[src/rtl/alu_result_stage.sv]
// alu_result_stage: registered 2-entry output buffer behind the 8-bit
// adder/subtracter. It captures SUM, the status flags and the op bit under a
// valid/ready handshake and derives Borrow for subtraction. A saturating
// counter tracks how many accepted results had Overflow set.
// Optional feature macro: ALU_STICKY_FLAGS_EN adds sticky_clr/sticky_flags,
// which OR-accumulate {N,Z,V,C} over every pushed result.
module alu_result_stage #(
  parameter int WIDTH     = 8,
  parameter int CNT_WIDTH = 8
) (
  input  logic                 clk,
  input  logic                 rst,
  input  logic                 in_valid,
  output logic                 in_ready,
  input  logic [WIDTH-1:0]     SUM,
  input  logic                 Carry_out,
  input  logic                 zero,
  input  logic                 Overflow,
  input  logic                 Negative,
  input  logic                 control_in,
  output logic                 out_valid,
  input  logic                 out_ready,
  output logic [WIDTH-1:0]     out_result,
  output logic [4:0]           out_flags,
  output logic                 out_sub,
`ifdef ALU_STICKY_FLAGS_EN
  input  logic                 sticky_clr,
  output logic [3:0]           sticky_flags,
`endif
  output logic [CNT_WIDTH-1:0] ovf_count
);

  typedef struct packed {
    logic [WIDTH-1:0] result;
    logic [4:0]       flags;  // {Borrow, Negative, zero, Overflow, Carry_out}
    logic             sub;
  } entry_t;

  entry_t       mem [2];
  logic         rptr, wptr;
  logic [1:0]   count, count_nxt;
  logic         rdy_q;
  logic         push, pop;
  entry_t       wr_entry;

  assign push      = in_valid & rdy_q;
  assign out_valid = (count != 2'd0);
  assign pop       = out_valid & out_ready;
  assign in_ready  = rdy_q;

  // Head entry drives the outputs; it only changes on a pop or a push into empty.
  assign out_result = mem[rptr].result;
  assign out_flags  = mem[rptr].flags;
  assign out_sub    = mem[rptr].sub;

  // Build the entry to capture; Borrow is the inverted carry of a subtract.
  always_comb begin
    wr_entry        = '0;
    wr_entry.result = SUM;
    wr_entry.flags  = {control_in & ~Carry_out, Negative, zero, Overflow, Carry_out};
    wr_entry.sub    = control_in;
  end

  // Next occupancy; push and pop together leave the count unchanged.
  always_comb begin
    count_nxt = count;
    case ({push, pop})
      2'b10:   count_nxt = count + 2'd1;
      2'b01:   count_nxt = count - 2'd1;
      default: count_nxt = count;
    endcase
  end

  // FIFO state. in_ready is registered from the next occupancy so it never
  // depends combinationally on out_ready or in_valid.
  always_ff @(posedge clk) begin
    if (rst) begin
      mem[0] <= '0;
      mem[1] <= '0;
      rptr   <= 1'b0;
      wptr   <= 1'b0;
      count  <= 2'd0;
      rdy_q  <= 1'b0;
    end else begin
      if (push) begin
        mem[wptr] <= wr_entry;
        wptr      <= ~wptr;
      end
      if (pop) rptr <= ~rptr;
      count <= count_nxt;
      rdy_q <= (count_nxt < 2'd2);
    end
  end

  // Overflow-event counter; counts at capture time and sticks at all-ones.
  always_ff @(posedge clk) begin
    if (rst)
      ovf_count <= '0;
    else if (push && Overflow && (ovf_count != {CNT_WIDTH{1'b1}}))
      ovf_count <= ovf_count + 1'b1;
  end

`ifdef ALU_STICKY_FLAGS_EN
  // Sticky flags: a clear in the same cycle as a push keeps that push's flags.
  always_ff @(posedge clk) begin
    if (rst)
      sticky_flags <= 4'b0;
    else
      sticky_flags <= (sticky_clr ? 4'b0 : sticky_flags) |
                      (push ? {Negative, zero, Overflow, Carry_out} : 4'b0);
  end
`endif

endmodule

[config.mk]
export PLATFORM = asap7
export DESIGN_NAME = alu_result_stage
export DESIGN_NICKNAME = d
export VERILOG_FILES = /design/src/rtl/alu_result_stage.sv
export SDC_FILE = /design/constraint.sdc
export NUM_CORES = 1
export LEC_CHECK = 0
export BUFFER_PORTS_ARGS = -buffer_cell BUFx2_ASAP7_75t_R
export CORE_MARGIN = 2
export CORE_UTILIZATION = 50
export CORNER = WC
export CTS_CLUSTER_DIAMETER = 8
export DETAILED_ROUTE_END_ITERATION = 8
export GPL_TIMING_DRIVEN = 0
export PLACE_DENSITY = 0.87
export SYNTH_ARGS = -nofsm -noshare
export SYNTH_HDL_FRONTEND = slang
export SYNTH_SLANG_ARGS = --single-unit
export TNS_END_PERCENT = 1
[constraint.sdc]
# times in ps, capacitances in fF
create_clock -name clk -period 383 [get_ports clk]
set_input_delay 19.15 -clock clk [delete_from_list [all_inputs] [get_ports clk]]
set_output_delay 19.15 -clock clk [all_outputs]
set_load 0.5 [all_outputs]
==> summary.md, run 1 <==
| Metric | Value |
|---|---|
| CP Capture Type | flip-flop |
| IO buf count | 40 |
| Worst-margin pin slew | 93.1 ps |
| Final hold violation count | 0 |
| Minimum clock period | 374 ps |
| Most area-consuming cells after synthesis | DFFHQNx1 44%, OA21x2 11%, OAI21x1 6.7%, INVx1 6.6%, AO22x1 6.1% |
| Share of cells above drive strength 1 | 0.467 |
| Min setup slack post-route | 9.44 ps |
| Synthesized cell area | 27.9 sq um |
| Crit-path cells | OR4x1 > OR4x1 > OR2x2 > OA211x2 > BUFx6f |
| Placer Congestion | 0.547 |
| Die W | 11.5 um |
| Post-Syn Instances | 218 |
| DRC | 0 |
| Largest net degree at the start of global routing | 16 |
| Max_slew headroom | 0.709 |
| Via count | 2118 |
| Clock Tree Buf Depth | 2 |
| Startpoint Class | flip-flop |
| Clk sinks | 42 |
| Pre-Repair DR Iteration Count | 2 |
| Clock latency on the worst-skew pair | 84 ps |
| Overall Global Routing Usage | 0.0528 |
| P_leak | 501 nW |
| Synth-to-layout area growth | 29.9% |
| Initial core utilization | 0.517 |
| WP data required | 470 ps |
| CTS clk-pin slew, worst paths | 72 ps |
| Filler cells | 274 |
| First-pass GRT wire length | 930 um |
| Fmax | 2.68 GHz |
| Syn_area_per_cell | 0.128 sq um |
| Cell taking the most area after synthesis | DFFHQNx1 |
| ANT cells | 0 |
| #FFs+latches synth | 42 |
| PD cells | 5950 mW/mm^2 |
| H-tree depth | 2 |
| CTS root buf | BUFx2 |
| Worst Clk Skew | 8.27 ps |
| DIE HEIGHT | 11.5 um |
| Slowest cell on crit path | DFFHQNx1 |
| Crit Path Category | reg -> reg |
| Ys Warns | 1 |
| Row count | 27 |
| Most used cell, CP | OR4x1 |
| Hold WS | 2.78 ps |
| Post-place setup slack | 0.469 ps |
| Worst-path maximum fanout | 4 |
| Core area | 53.9 sq um |
| Netlist cell types | 24 |
| TNS Setup | 0 ps |
| Unrepaired setup endpoints after global routing | false |
| Max-slew violations | 0 |
| Die area | 132 sq um |
| Status | complete, no violations |
| WP data arrival | 461 ps |
| Number of global-route vias before repair | 2049 |
| Syn Nets | 235 |
| Top-area cell type share of the netlist area | 0.439 |
| Seq. cell area | 12.2 sq um |
| # Max-Cap Violations | 0 |
| DRT antenna net count | 0 |
| Setup-failing EPs final | 0 |
| Utilization after layout | 0.672 |
| Worst Hold Class | in -> reg |
| CP peak stage delay | 101 ps |
| Worst VDD drop | 2.50 mV |
| Sequential cell area fraction in the yosys report | 0.439 |
| First DRT Iteration DRCs | 8 |
| Global route overflow | 0 |
| CTS tree | done |
| Multi-input gate area | 12.7 sq um |
| Post-detail-place hpwl | 414 um |
| Routed wire length | 571 um |
| Vias per inst | 5.98 |
| NumNets Final | 316 |
| Fin crit share | 0.975 |
| I/O pins | 41 |
| DR WL/cell | 1.61 um |
| CTS Buf Count | 5 |
==> stage by stage <==
step	instances	area (sq um)	power, W
2_1_floorplan	218	27.9	0.000134
3_3_place_gp	312	32.4	0.000143
3_5_place_dp	312	32.4	0.000144
4_1_cts	353	36.1	0.000215
5_1_grt	354	36.2	0.000221
6_report	354	36.2	0.000216
==> state kept, by name (all words and copies together) (netlist names), named ones only <==
signal / flops
count: 2
ovf_count: 8
mem: 28
wptr: 1
in_ready: 1
rptr: 1
==> placed cells by master (no fill, tap or decap), types with 2 or more instances in the layout <==
cell type	count
BUFx2	87
INVx1	42
DFFHQNx1	42
OA21x2	30
NAND2x1	18
OAI21x1	16
AO22x1	13
OR3x1	6
AOI21x1	6
OR4x1	5
AND2x2	5
AO21x1	4
OA211x2	4
BUFx3	3
AND3x1	3
BUFx6f	2
OR2x2	2
XNOR2x2	2
==> cell families after synthesis <==
logic type | synth area share
AO/OA/AOI/OAI | 0.304
XOR/XNOR | 0.0115
buffers and inverters | 0.106
flip-flops | 0.439
AND/OR/NAND/NOR | 0.140
==> cell usage after synthesis, drive strengths merged <==
cell type / number
OR4: 5
NOR2: 1
AND3: 3
OA211: 4
OR3: 6
OR2: 3
AOI221: 1
NAND2: 18
AO21: 4
AO32: 1
INV: 42
BUF: 14
XNOR2: 2
OA21: 30
AND4: 1
AND5: 1
OAI21: 16
DFFHQN: 42
AND2: 5
AO22: 13
AOI21: 6
==> area by class of cell <==
type                            instances  area share
Timing Repair Buffer                   74       0.149
Inverter                               42      0.0507
Sequential cell                        42       0.338
Multi-Input combinational cell        120       0.351
Clock buffer                            6      0.0221
Tap cell                               54      0.0435
Buffer                                 14      0.0346
Clock inverter                          2      0.0117
==> path summary, 6_finish.rpt <==
kind | from | to | slack [ps] | cells after the start
worst max-delay path | ovf_count[1] | ovf_count[3] | 9 | 5
worst min-delay path | SUM[2] | mem[0][8] | 3 | 4
worst max register to register | ovf_count[1] | ovf_count[3] | 9 | 5
worst min register to register | ovf_count[7] | ovf_count[7] | 85 | 1
==> per-layer routing <==
layer  GRT usage  routed length [um]  share of wire
M7             0                   0              0
M6             0                   0              0
M5        0.0190                  25          0.044
M4        0.0206                  43          0.075
M3         0.107                 276           0.48
M2         0.109                 225           0.39
==> critical path, delay by kind of cell, from the launching register on <==
kind	cells	cell delay (ps)
flip-flops	1	101
buffers and inverters	1	27
AND/OR/NAND/NOR	3	194
AO/OA/AOI/OAI	1	54
==> repair_timing <==
action	CTS	global route
gates resized for setup	4	3
hold buffers	32	0
hold endpoints to repair	31	0
pin swaps	0	1
setup buffers	1	1
setup endpoints to repair	15	9
gates cloned	0	0
==> power breakdown <==
group	internal, W	switching (W)	total [W]
sequential	0.000108	0.00000324	0.000111
combinational	0.0000193	0.0000139	0.0000336
clock	0.0000342	0.0000371	0.0000713
total	0.000161	0.0000543	0.000216
Note: power is estimated with default switching activity, not from simulation.
==> inputs of run 2 (changes only) <==
--- a/config.mk
+++ b/config.mk
@@ -7,12 +7,12 @@
 export LEC_CHECK = 0
 export BUFFER_PORTS_ARGS = -buffer_cell BUFx2_ASAP7_75t_R
 export CORE_MARGIN = 2
-export CORE_UTILIZATION = 50
+export CORE_UTILIZATION = 30
 export CORNER = WC
 export CTS_CLUSTER_DIAMETER = 8
 export DETAILED_ROUTE_END_ITERATION = 8
 export GPL_TIMING_DRIVEN = 0
-export PLACE_DENSITY = 0.87
+export PLACE_DENSITY = 0.62
 export SYNTH_ARGS = -nofsm -noshare
 export SYNTH_HDL_FRONTEND = slang
 export SYNTH_SLANG_ARGS = --single-unit
==> run 2 against run 1 <==
Critical endpoint unchanged; maximum frequency grew 0.64%; clock-buffer cell count rose by 1; die area is 42% higher; core utilization is 26 points lower; routed wire length is 3.3% higher; sequential power barely moved; flip-flop and latch count unchanged; worst hold slack improved by 3.4 ps; worst setup slack better by 2.4 ps; clock power is 28% higher; combinational power up 1%; power increased by 9.5%.
==> summary.md, run 2 (synthesis gave the netlist of run 1 again) <==
| Metric | Value |
|---|---|
| Clock Power Share | 0.387 (was 0.330) |
| Clk sinks | 42 (unchanged) |
| NumNets Final | 321 (was 316) |
| CTS root buf | BUFx2 (unchanged) |
| DR WL/cell | 1.57 um (was 1.61 um) |
| Final hold violation count | 0 (unchanged) |
| CP peak stage delay | 106 ps (was 101 ps) |
| Max-slew violations | 0 (unchanged) |
| Setup-failing EPs final | 0 (unchanged) |
| Most used cell, CP | OR4x1 (unchanged) |
| Minimum clock period | 371 ps (was 374 ps) |
| First-pass GRT wire length | 945 um (was 930 um) |
| Slowest cell on crit path | DFFHQNx1 (unchanged) |
| CP Capture Type | flip-flop (unchanged) |
| Core area | 90.3 sq um (was 53.9 sq um) |
| DRT antenna net count | 0 (unchanged) |
| DIE HEIGHT | 13.6 um (was 11.5 um) |
| Largest net degree at the start of global routing | 16 (unchanged) |
| Crit Path Category | reg -> reg (unchanged) |
| Clock latency on the worst-skew pair | 86 ps (was 84 ps) |
| M3 WL | 260 um (was 276 um) |
| CTS clk-pin slew, worst paths | 73 ps (was 72 ps) |
| Worst Hold Class | in -> reg (unchanged) |
| WP data required | 475 ps (was 470 ps) |
| Commonest non-fill, non-tap cells in the layout | 91 x BUFx2, 42 x INVx1, 42 x DFFHQNx1, 30 x OA21x2, 18 x NAND2x1 (was 87 x BUFx2, 42 x INVx1, 42 x DFFHQNx1, 30 x OA21x2, 18 x NAND2x1) |
| First DRT Iteration DRCs | 64 (was 8) |
| Clock Tree Buf Depth | 2 (unchanged) |
| Fmax | 2.69 GHz (was 2.68 GHz) |
| Unrepaired setup endpoints after global routing | false (unchanged) |
| Worst VDD drop | 2.65 mV (was 2.50 mV) |
| Via count | 2059 (was 2118) |
| Worst-path maximum fanout | 4 (unchanged) |
| Overall Global Routing Usage | 0.0392 (was 0.0528) |
| Worst Clk Skew | 10.5 ps (was 8.27 ps) |
| Crit-path cells | OR4x1 > OR4x1 > OR2x2 > OA211x2 > BUFx6f (unchanged) |
| WP data arrival | 464 ps (was 461 ps) |
| Worst-margin pin slew | 93.4 ps (was 93.1 ps) |
| Share of cells above drive strength 1 | 0.475 (was 0.467) |
| Max FFs per register | 28 (unchanged) |
| Number of global-route vias before repair | 1999 (was 2049) |
| Most common cell after layout, fill and taps aside | BUFx2 (unchanged) |
| Sw Share | 0.233 (was 0.251) |
| Pre-Repair DR Iteration Count | 3 (was 2) |
| # Max-Cap Violations | 0 (unchanged) |
| PD cells | 6320 mW/mm^2 (was 5950 mW/mm^2) |
| Top Registers | mem: 28 flops, ovf_count: 8 flops, count: 2 flops (unchanged) |
| Net Sw Power | 0.0000551 W (was 0.0000543 W) |
| Sequential Power Share | 0.469 (was 0.514) |
| DRC | 0 (unchanged) |
| Vias per inst | 5.49 (was 5.98) |
| Crit path buf inv count | 1 (unchanged) |
| Placer Congestion | 0.536 (was 0.547) |
| Internal power | 0.000181 W (was 0.000161 W) |
| Routed M4 length | 71 um (was 43 um) |
| IO buf count | 40 (unchanged) |
| Post-detail-place hpwl | 434 um (was 414 um) |
| H-tree depth | 2 (unchanged) |
| Fin crit share | 0.969 (was 0.975) |
| Status | complete, no violations (unchanged) |
| Worst reg2reg path depth | 5 (unchanged) |
| Largest register by flop count | mem (unchanged) |
| ANT cells | 0 (unchanged) |
| I/O pins | 41 (unchanged) |
| WHS Path Cells | 4 (unchanged) |
| P_leak | 513 nW (was 501 nW) |
| CP top delay family | simple AND/OR/NAND/NOR gates (unchanged) |
| Comb power frac | 0.144 (was 0.156) |
| CTS Buf Count | 5 (unchanged) |
| Crit. path cell count | 5 (unchanged) |
| CTS tree | done (unchanged) |
| Startpoint Class | flip-flop (unchanged) |
| TNS Setup | 0 ps (unchanged) |
| Global route overflow | 0 (unchanged) |
| Synth-to-layout area growth | 34.0% (was 29.9%) |
| M2 Routed Length | 243 um (was 225 um) |
| Max_slew headroom | 0.708 (was 0.709) |
| Hold WS | 6.14 ps (was 2.78 ps) |
| Die area | 186 sq um (was 132 sq um) |
| Die W | 13.6 um (was 11.5 um) |
| Row count | 35 (was 27) |
| Initial core utilization | 0.309 (was 0.517) |
| Routed wire length | 590 um (was 571 um) |
| Utilization after layout | 0.414 (was 0.672) |
run 2: cell types whose count changed in the layout (fill, tap and decap cells not counted):
cell	previous run	this run
BUFx4f	1	0
BUFx3	3	5
BUFx24	1	2
BUFx2	87	91
CKINVDCx5p33	0	1
INVx3	1	0
CKINVDCx6p67	1	0
run 2: worst paths after layout:
kind / start / endpoint / slack [ps]
setup / recovery: ovf_count[1] / ovf_count[3] / 12
hold / removal: SUM[7] / mem[0][13] / 6
setup reg to reg: ovf_count[1] / ovf_count[3] / 12
hold reg to reg: ovf_count[7] / ovf_count[7] / 86
run 2: metal layers:
| metal | vias up | share of wire | global-route usage |
|---|---|---|---|
| M3 | 77 | 0.44 | 0.0723 |
| M4 | 14 | 0.12 | 0.0247 |
| M2 | 1079 | 0.41 | 0.0860 |
| M1 | 889 | - | - |
| M7 | - | 0 | 0 |
| M5 | 0 | 0.025 | 0.00887 |
| M6 | 0 | 0 | 0 |
run 2: final cells by class:
cell class,instances,area [sq um]
Buffer,14,1.24
Clock buffer,7,1.24
Clock inverter,1,0.321
Fill cell,472,52.9
Inverter,42,1.84
Multi-Input combinational cell,120,12.7
Sequential cell,42,12.2
Tap cell,70,2.04
Timing Repair Buffer,79,5.76
run 2: power groups by stage:
stage / Sequential, W / Clock (W) / Combinational (W)
after global placement: 0.000115 / 0 / 0.0000289
after global routing: 0.000111 / 0.0000958 / 0.0000366
after floorplan: 0.000115 / 0 / 0.0000190
after CTS: 0.000111 / 0.0000921 / 0.0000336
after detailed placement: 0.000115 / 0 / 0.0000290
final: 0.000111 / 0.0000914 / 0.0000341
run 2: worst min-delay path, stage by stage:
cell and delay (ps):
BUFx2 23, BUFx2 26, BUFx2 28, AO22x1 29
run 2: repair_timing:
| item | CTS | global route |
|---|---|---|
| cloned | 0 | 0 |
| pin swaps | 3 | 0 |
| endpoints found under the setup margin | 15 | 20 |
| hold buffers | 32 | 5 |
| hold endpoints to repair | 31 | 5 |
| setup buffers | 0 | 2 |
| resized for setup | 4 | 3 |
run 2: through the flow:
| step | worst slack [ps] | cells | cell area [sq um] | total power [W] |
|---|---|---|---|---|
| 6_report | 11.8 | 375 | 37.4 | 0.000236 |
| 5_1_grt | 3.34 | 375 | 37.4 | 0.000244 |
| 4_1_cts | 0.372 | 368 | 36.8 | 0.000237 |
| 3_5_place_dp | -0.770 | 328 | 32.8 | 0.000144 |
| 3_3_place_gp | -1.33 | 328 | 32.8 | 0.000144 |
| 2_1_floorplan | 13.4 | 218 | 27.9 | 0.000134 |
==> inputs of run 3 (changes only) <==
--- a/config.mk
+++ b/config.mk
@@ -13,6 +13,7 @@
 export DETAILED_ROUTE_END_ITERATION = 8
 export GPL_TIMING_DRIVEN = 0
 export PLACE_DENSITY = 0.62
+export REMOVE_ABC_BUFFERS = 1
 export SYNTH_ARGS = -nofsm -noshare
 export SYNTH_HDL_FRONTEND = slang
 export SYNTH_SLANG_ARGS = --single-unit
==> run 3 against run 2 <==
Cell count fell by 5.3%; flip-flop and latch count did not move; non-clock buffer count fell by 20; combinational power fell by 6.7%; clock power fell by 38%; clock-buffer cell count rose by 1; routed wire length fell by 6.9%; via count fell by 2.2%; critical endpoint is now mem[1][6]; highest routed layer unchanged.
==> summary.md, run 3 (synthesis gave the netlist of run 1 again) <==
| Metric | Value |
|---|---|
| CTS Buf Count | 5 (unchanged) |
| NumNets Final | 301 (was 321) |
| Worst Hold Class | in -> reg (unchanged) |
| ANT cells | 0 (unchanged) |
| Overall Global Routing Usage | 0.0365 (was 0.0392) |
| Fin area | 35.3 sq um (was 37.4 sq um) |
| Post-place setup slack | -12.9 ps (was -0.770 ps) |
| Pre-Repair DR Iteration Count | 2 (was 3) |
| Crit Path Category | reg -> reg (unchanged) |
| First DRT Iteration DRCs | 35 (was 64) |
| Min setup slack post-route | 14.2 ps (was 11.8 ps) |
| Setup-failing EPs final | 0 (unchanged) |
| Die area | 186 sq um (unchanged) |
| Largest net degree at the start of global routing | 23 (was 16) |
| Worst VDD drop | 1.23 mV (was 2.65 mV) |
| Clock Power Share | 0.285 (was 0.387) |
| Clock latency on the worst-skew pair | 80 ps (was 86 ps) |
| Worst Clk Skew | 8.49 ps (was 10.5 ps) |
| Minimum clock period | 369 ps (was 371 ps) |
| Post-detail-place hpwl | 398 um (was 434 um) |
| CP peak stage delay | 110 ps (was 106 ps) |
| CTS clk-pin slew, worst paths | 60 ps (was 73 ps) |
| DRC | 0 (unchanged) |
| Clock Tree Buf Depth | 2 (unchanged) |
| Vias per inst | 5.67 (was 5.49) |
| Fin crit share | 0.963 (was 0.969) |
| Most used cell, CP | BUFx6f (was OR4x1) |
| Fmax | 2.71 GHz (was 2.69 GHz) |
| Routed wire length | 549 um (was 590 um) |
| # Max-Cap Violations | 0 (unchanged) |
| Slowest cell on crit path | DFFHQNx1 (unchanged) |
| Final hold violation count | 0 (unchanged) |
| Core area | 90.3 sq um (unchanged) |
| Placed inst area | 32.3 sq um (was 32.8 sq um) |
| Worst-margin pin slew | 189 ps (was 93.4 ps) |
| DR WL/cell | 1.55 um (was 1.57 um) |
| DIE HEIGHT | 13.6 um (unchanged) |
| Synth-to-layout area growth | 26.5% (was 34.0%) |
| Worst Hold Launch | SUM[5] (was SUM[7]) |
| Net Sw Power | 0.0000485 W (was 0.0000551 W) |
| Number of global-route vias before repair | 1937 (was 1999) |
| CTS root buf | BUFx2 (unchanged) |
| Highest Signal Layer | M5 (unchanged) |
| H-tree depth | 2 (unchanged) |
| Reg-to-reg startpoint | wptr (was ovf_count[1]) |
| M2 Routed Length | 225 um (was 243 um) |
| P_leak | 473 nW (was 513 nW) |
| TNS Setup | 0 ps (unchanged) |
| Placer Congestion | 0.517 (was 0.536) |
| Max_slew headroom | 0.410 (was 0.708) |
| Max FFs per register | 28 (unchanged) |
| Hold WS | 12.4 ps (was 6.14 ps) |
| Comb power frac | 0.160 (was 0.144) |
| Most common cell after layout, fill and taps aside | BUFx2 (unchanged) |
| Crit-path cells | OR4x1 > BUFx6f > BUFx6f > OAI21x1 > OA21x2 (was OR4x1 > OR4x1 > OR2x2 > OA211x2 > BUFx6f) |
| Via count | 2014 (was 2059) |
| M3 WL | 242 um (was 260 um) |
| Share of cells above drive strength 1 | 0.442 (was 0.475) |
| CP Capture Type | flip-flop (unchanged) |
| Sw Share | 0.243 (was 0.233) |
| Initial core utilization | 0.309 (unchanged) |
| Largest register by flop count | mem (unchanged) |
| First-pass GRT wire length | 882 um (was 945 um) |
| I/O pins | 41 (unchanged) |
| Routed M4 length | 64 um (was 71 um) |
| Internal power | 0.000150 W (was 0.000181 W) |
| Startpoint Class | flip-flop (unchanged) |
| Row count | 35 (unchanged) |
| IO buf count | 40 (unchanged) |
| Commonest non-fill, non-tap cells in the layout | 74 x BUFx2, 42 x INVx1, 41 x DFFHQNx1, 30 x OA21x2, 18 x NAND2x1 (was 91 x BUFx2, 42 x INVx1, 42 x DFFHQNx1, 30 x OA21x2, 18 x NAND2x1) |
| Status | complete, no violations (unchanged) |
| Max-slew violations | 0 (unchanged) |
| Clk sinks | 42 (unchanged) |
| Worst-path maximum fanout | 9 (was 4) |
| Global route overflow | 0 (unchanged) |
| PD cells | 5650 mW/mm^2 (was 6320 mW/mm^2) |
| WP data arrival | 431 ps (was 464 ps) |
| CTS tree | done (unchanged) |
| Crit. Startpoint | wptr (was ovf_count[1]) |
| Die W | 13.6 um (unchanged) |
| Sequential Power Share | 0.556 (was 0.469) |
| DRT antenna net count | 0 (unchanged) |
| WP data required | 446 ps (was 475 ps) |
| Top Registers | mem: 28 flops, ovf_count: 8 flops, count: 2 flops (unchanged) |
## run 3: cell count changes in the layout (fill, tap and decap cells not counted), sizes merged
cell	delta
BUF	-19
CKINVDC	-1
## run 3: power by group through the flow
stage          registers, W  clock network, W  logic (W)
2_1_floorplan      0.000116                 0  0.0000167
3_3_place_gp       0.000116                 0  0.0000272
3_5_place_dp       0.000116                 0  0.0000276
4_1_cts            0.000111         0.0000580  0.0000323
5_1_grt            0.000111         0.0000613  0.0000343
6_report           0.000111         0.0000568  0.0000318
## run 3: what timing repair did
item                                   CTS  global route
setup endpoints to repair                7             0
setup buffers                            1             0
hold buffers                            27             1
endpoints found under the hold margin   30             1
resized for setup                        0             0
## run 3: path summary, 6_finish.rpt
path	to	slack (ps)	depth (start not counted)
min reg2reg	ovf_count[7]	84	1
max	mem[1][6]	14	5
min	mem[0][11]	12	4
max reg2reg	mem[1][6]	14	5
## run 3: final cells by class
class / count / area, sq um
flip-flops and latches: 42 / 12.3
fillers: 477 / 55.0
repair buffers: 73 / 5.69
inverters: 42 / 1.84
well taps: 70 / 2.04
clock buffers: 8 / 0.758
multi-input cells: 120 / 12.7
## run 3: stage by stage
stage	power (W)	cells	utilization
floorplan	0.000133	204	-
global placement	0.000144	314	0.351
detailed placement	0.000144	318	0.358
CTS	0.000201	354	0.390
global route	0.000207	355	0.391
finish	0.000199	355	0.391
## run 3: worst max-delay path, delay by kind of cell (launching register included)
| family | cells | cell delay, ps |
|---|---|---|
| DFF | 1 | 110 |
| and+or+nand+nor | 1 | 98 |
| buffers and inverters | 2 | 88 |
| AOI/OAI and AO/OA | 2 | 51 |
## run 3: per-layer routing
metal  vias up  track usage
M7           -            0
M6           0            0
M5           0       0.0102
M4          18       0.0236
M3          81       0.0667
M2        1066       0.0787
M1         849            -
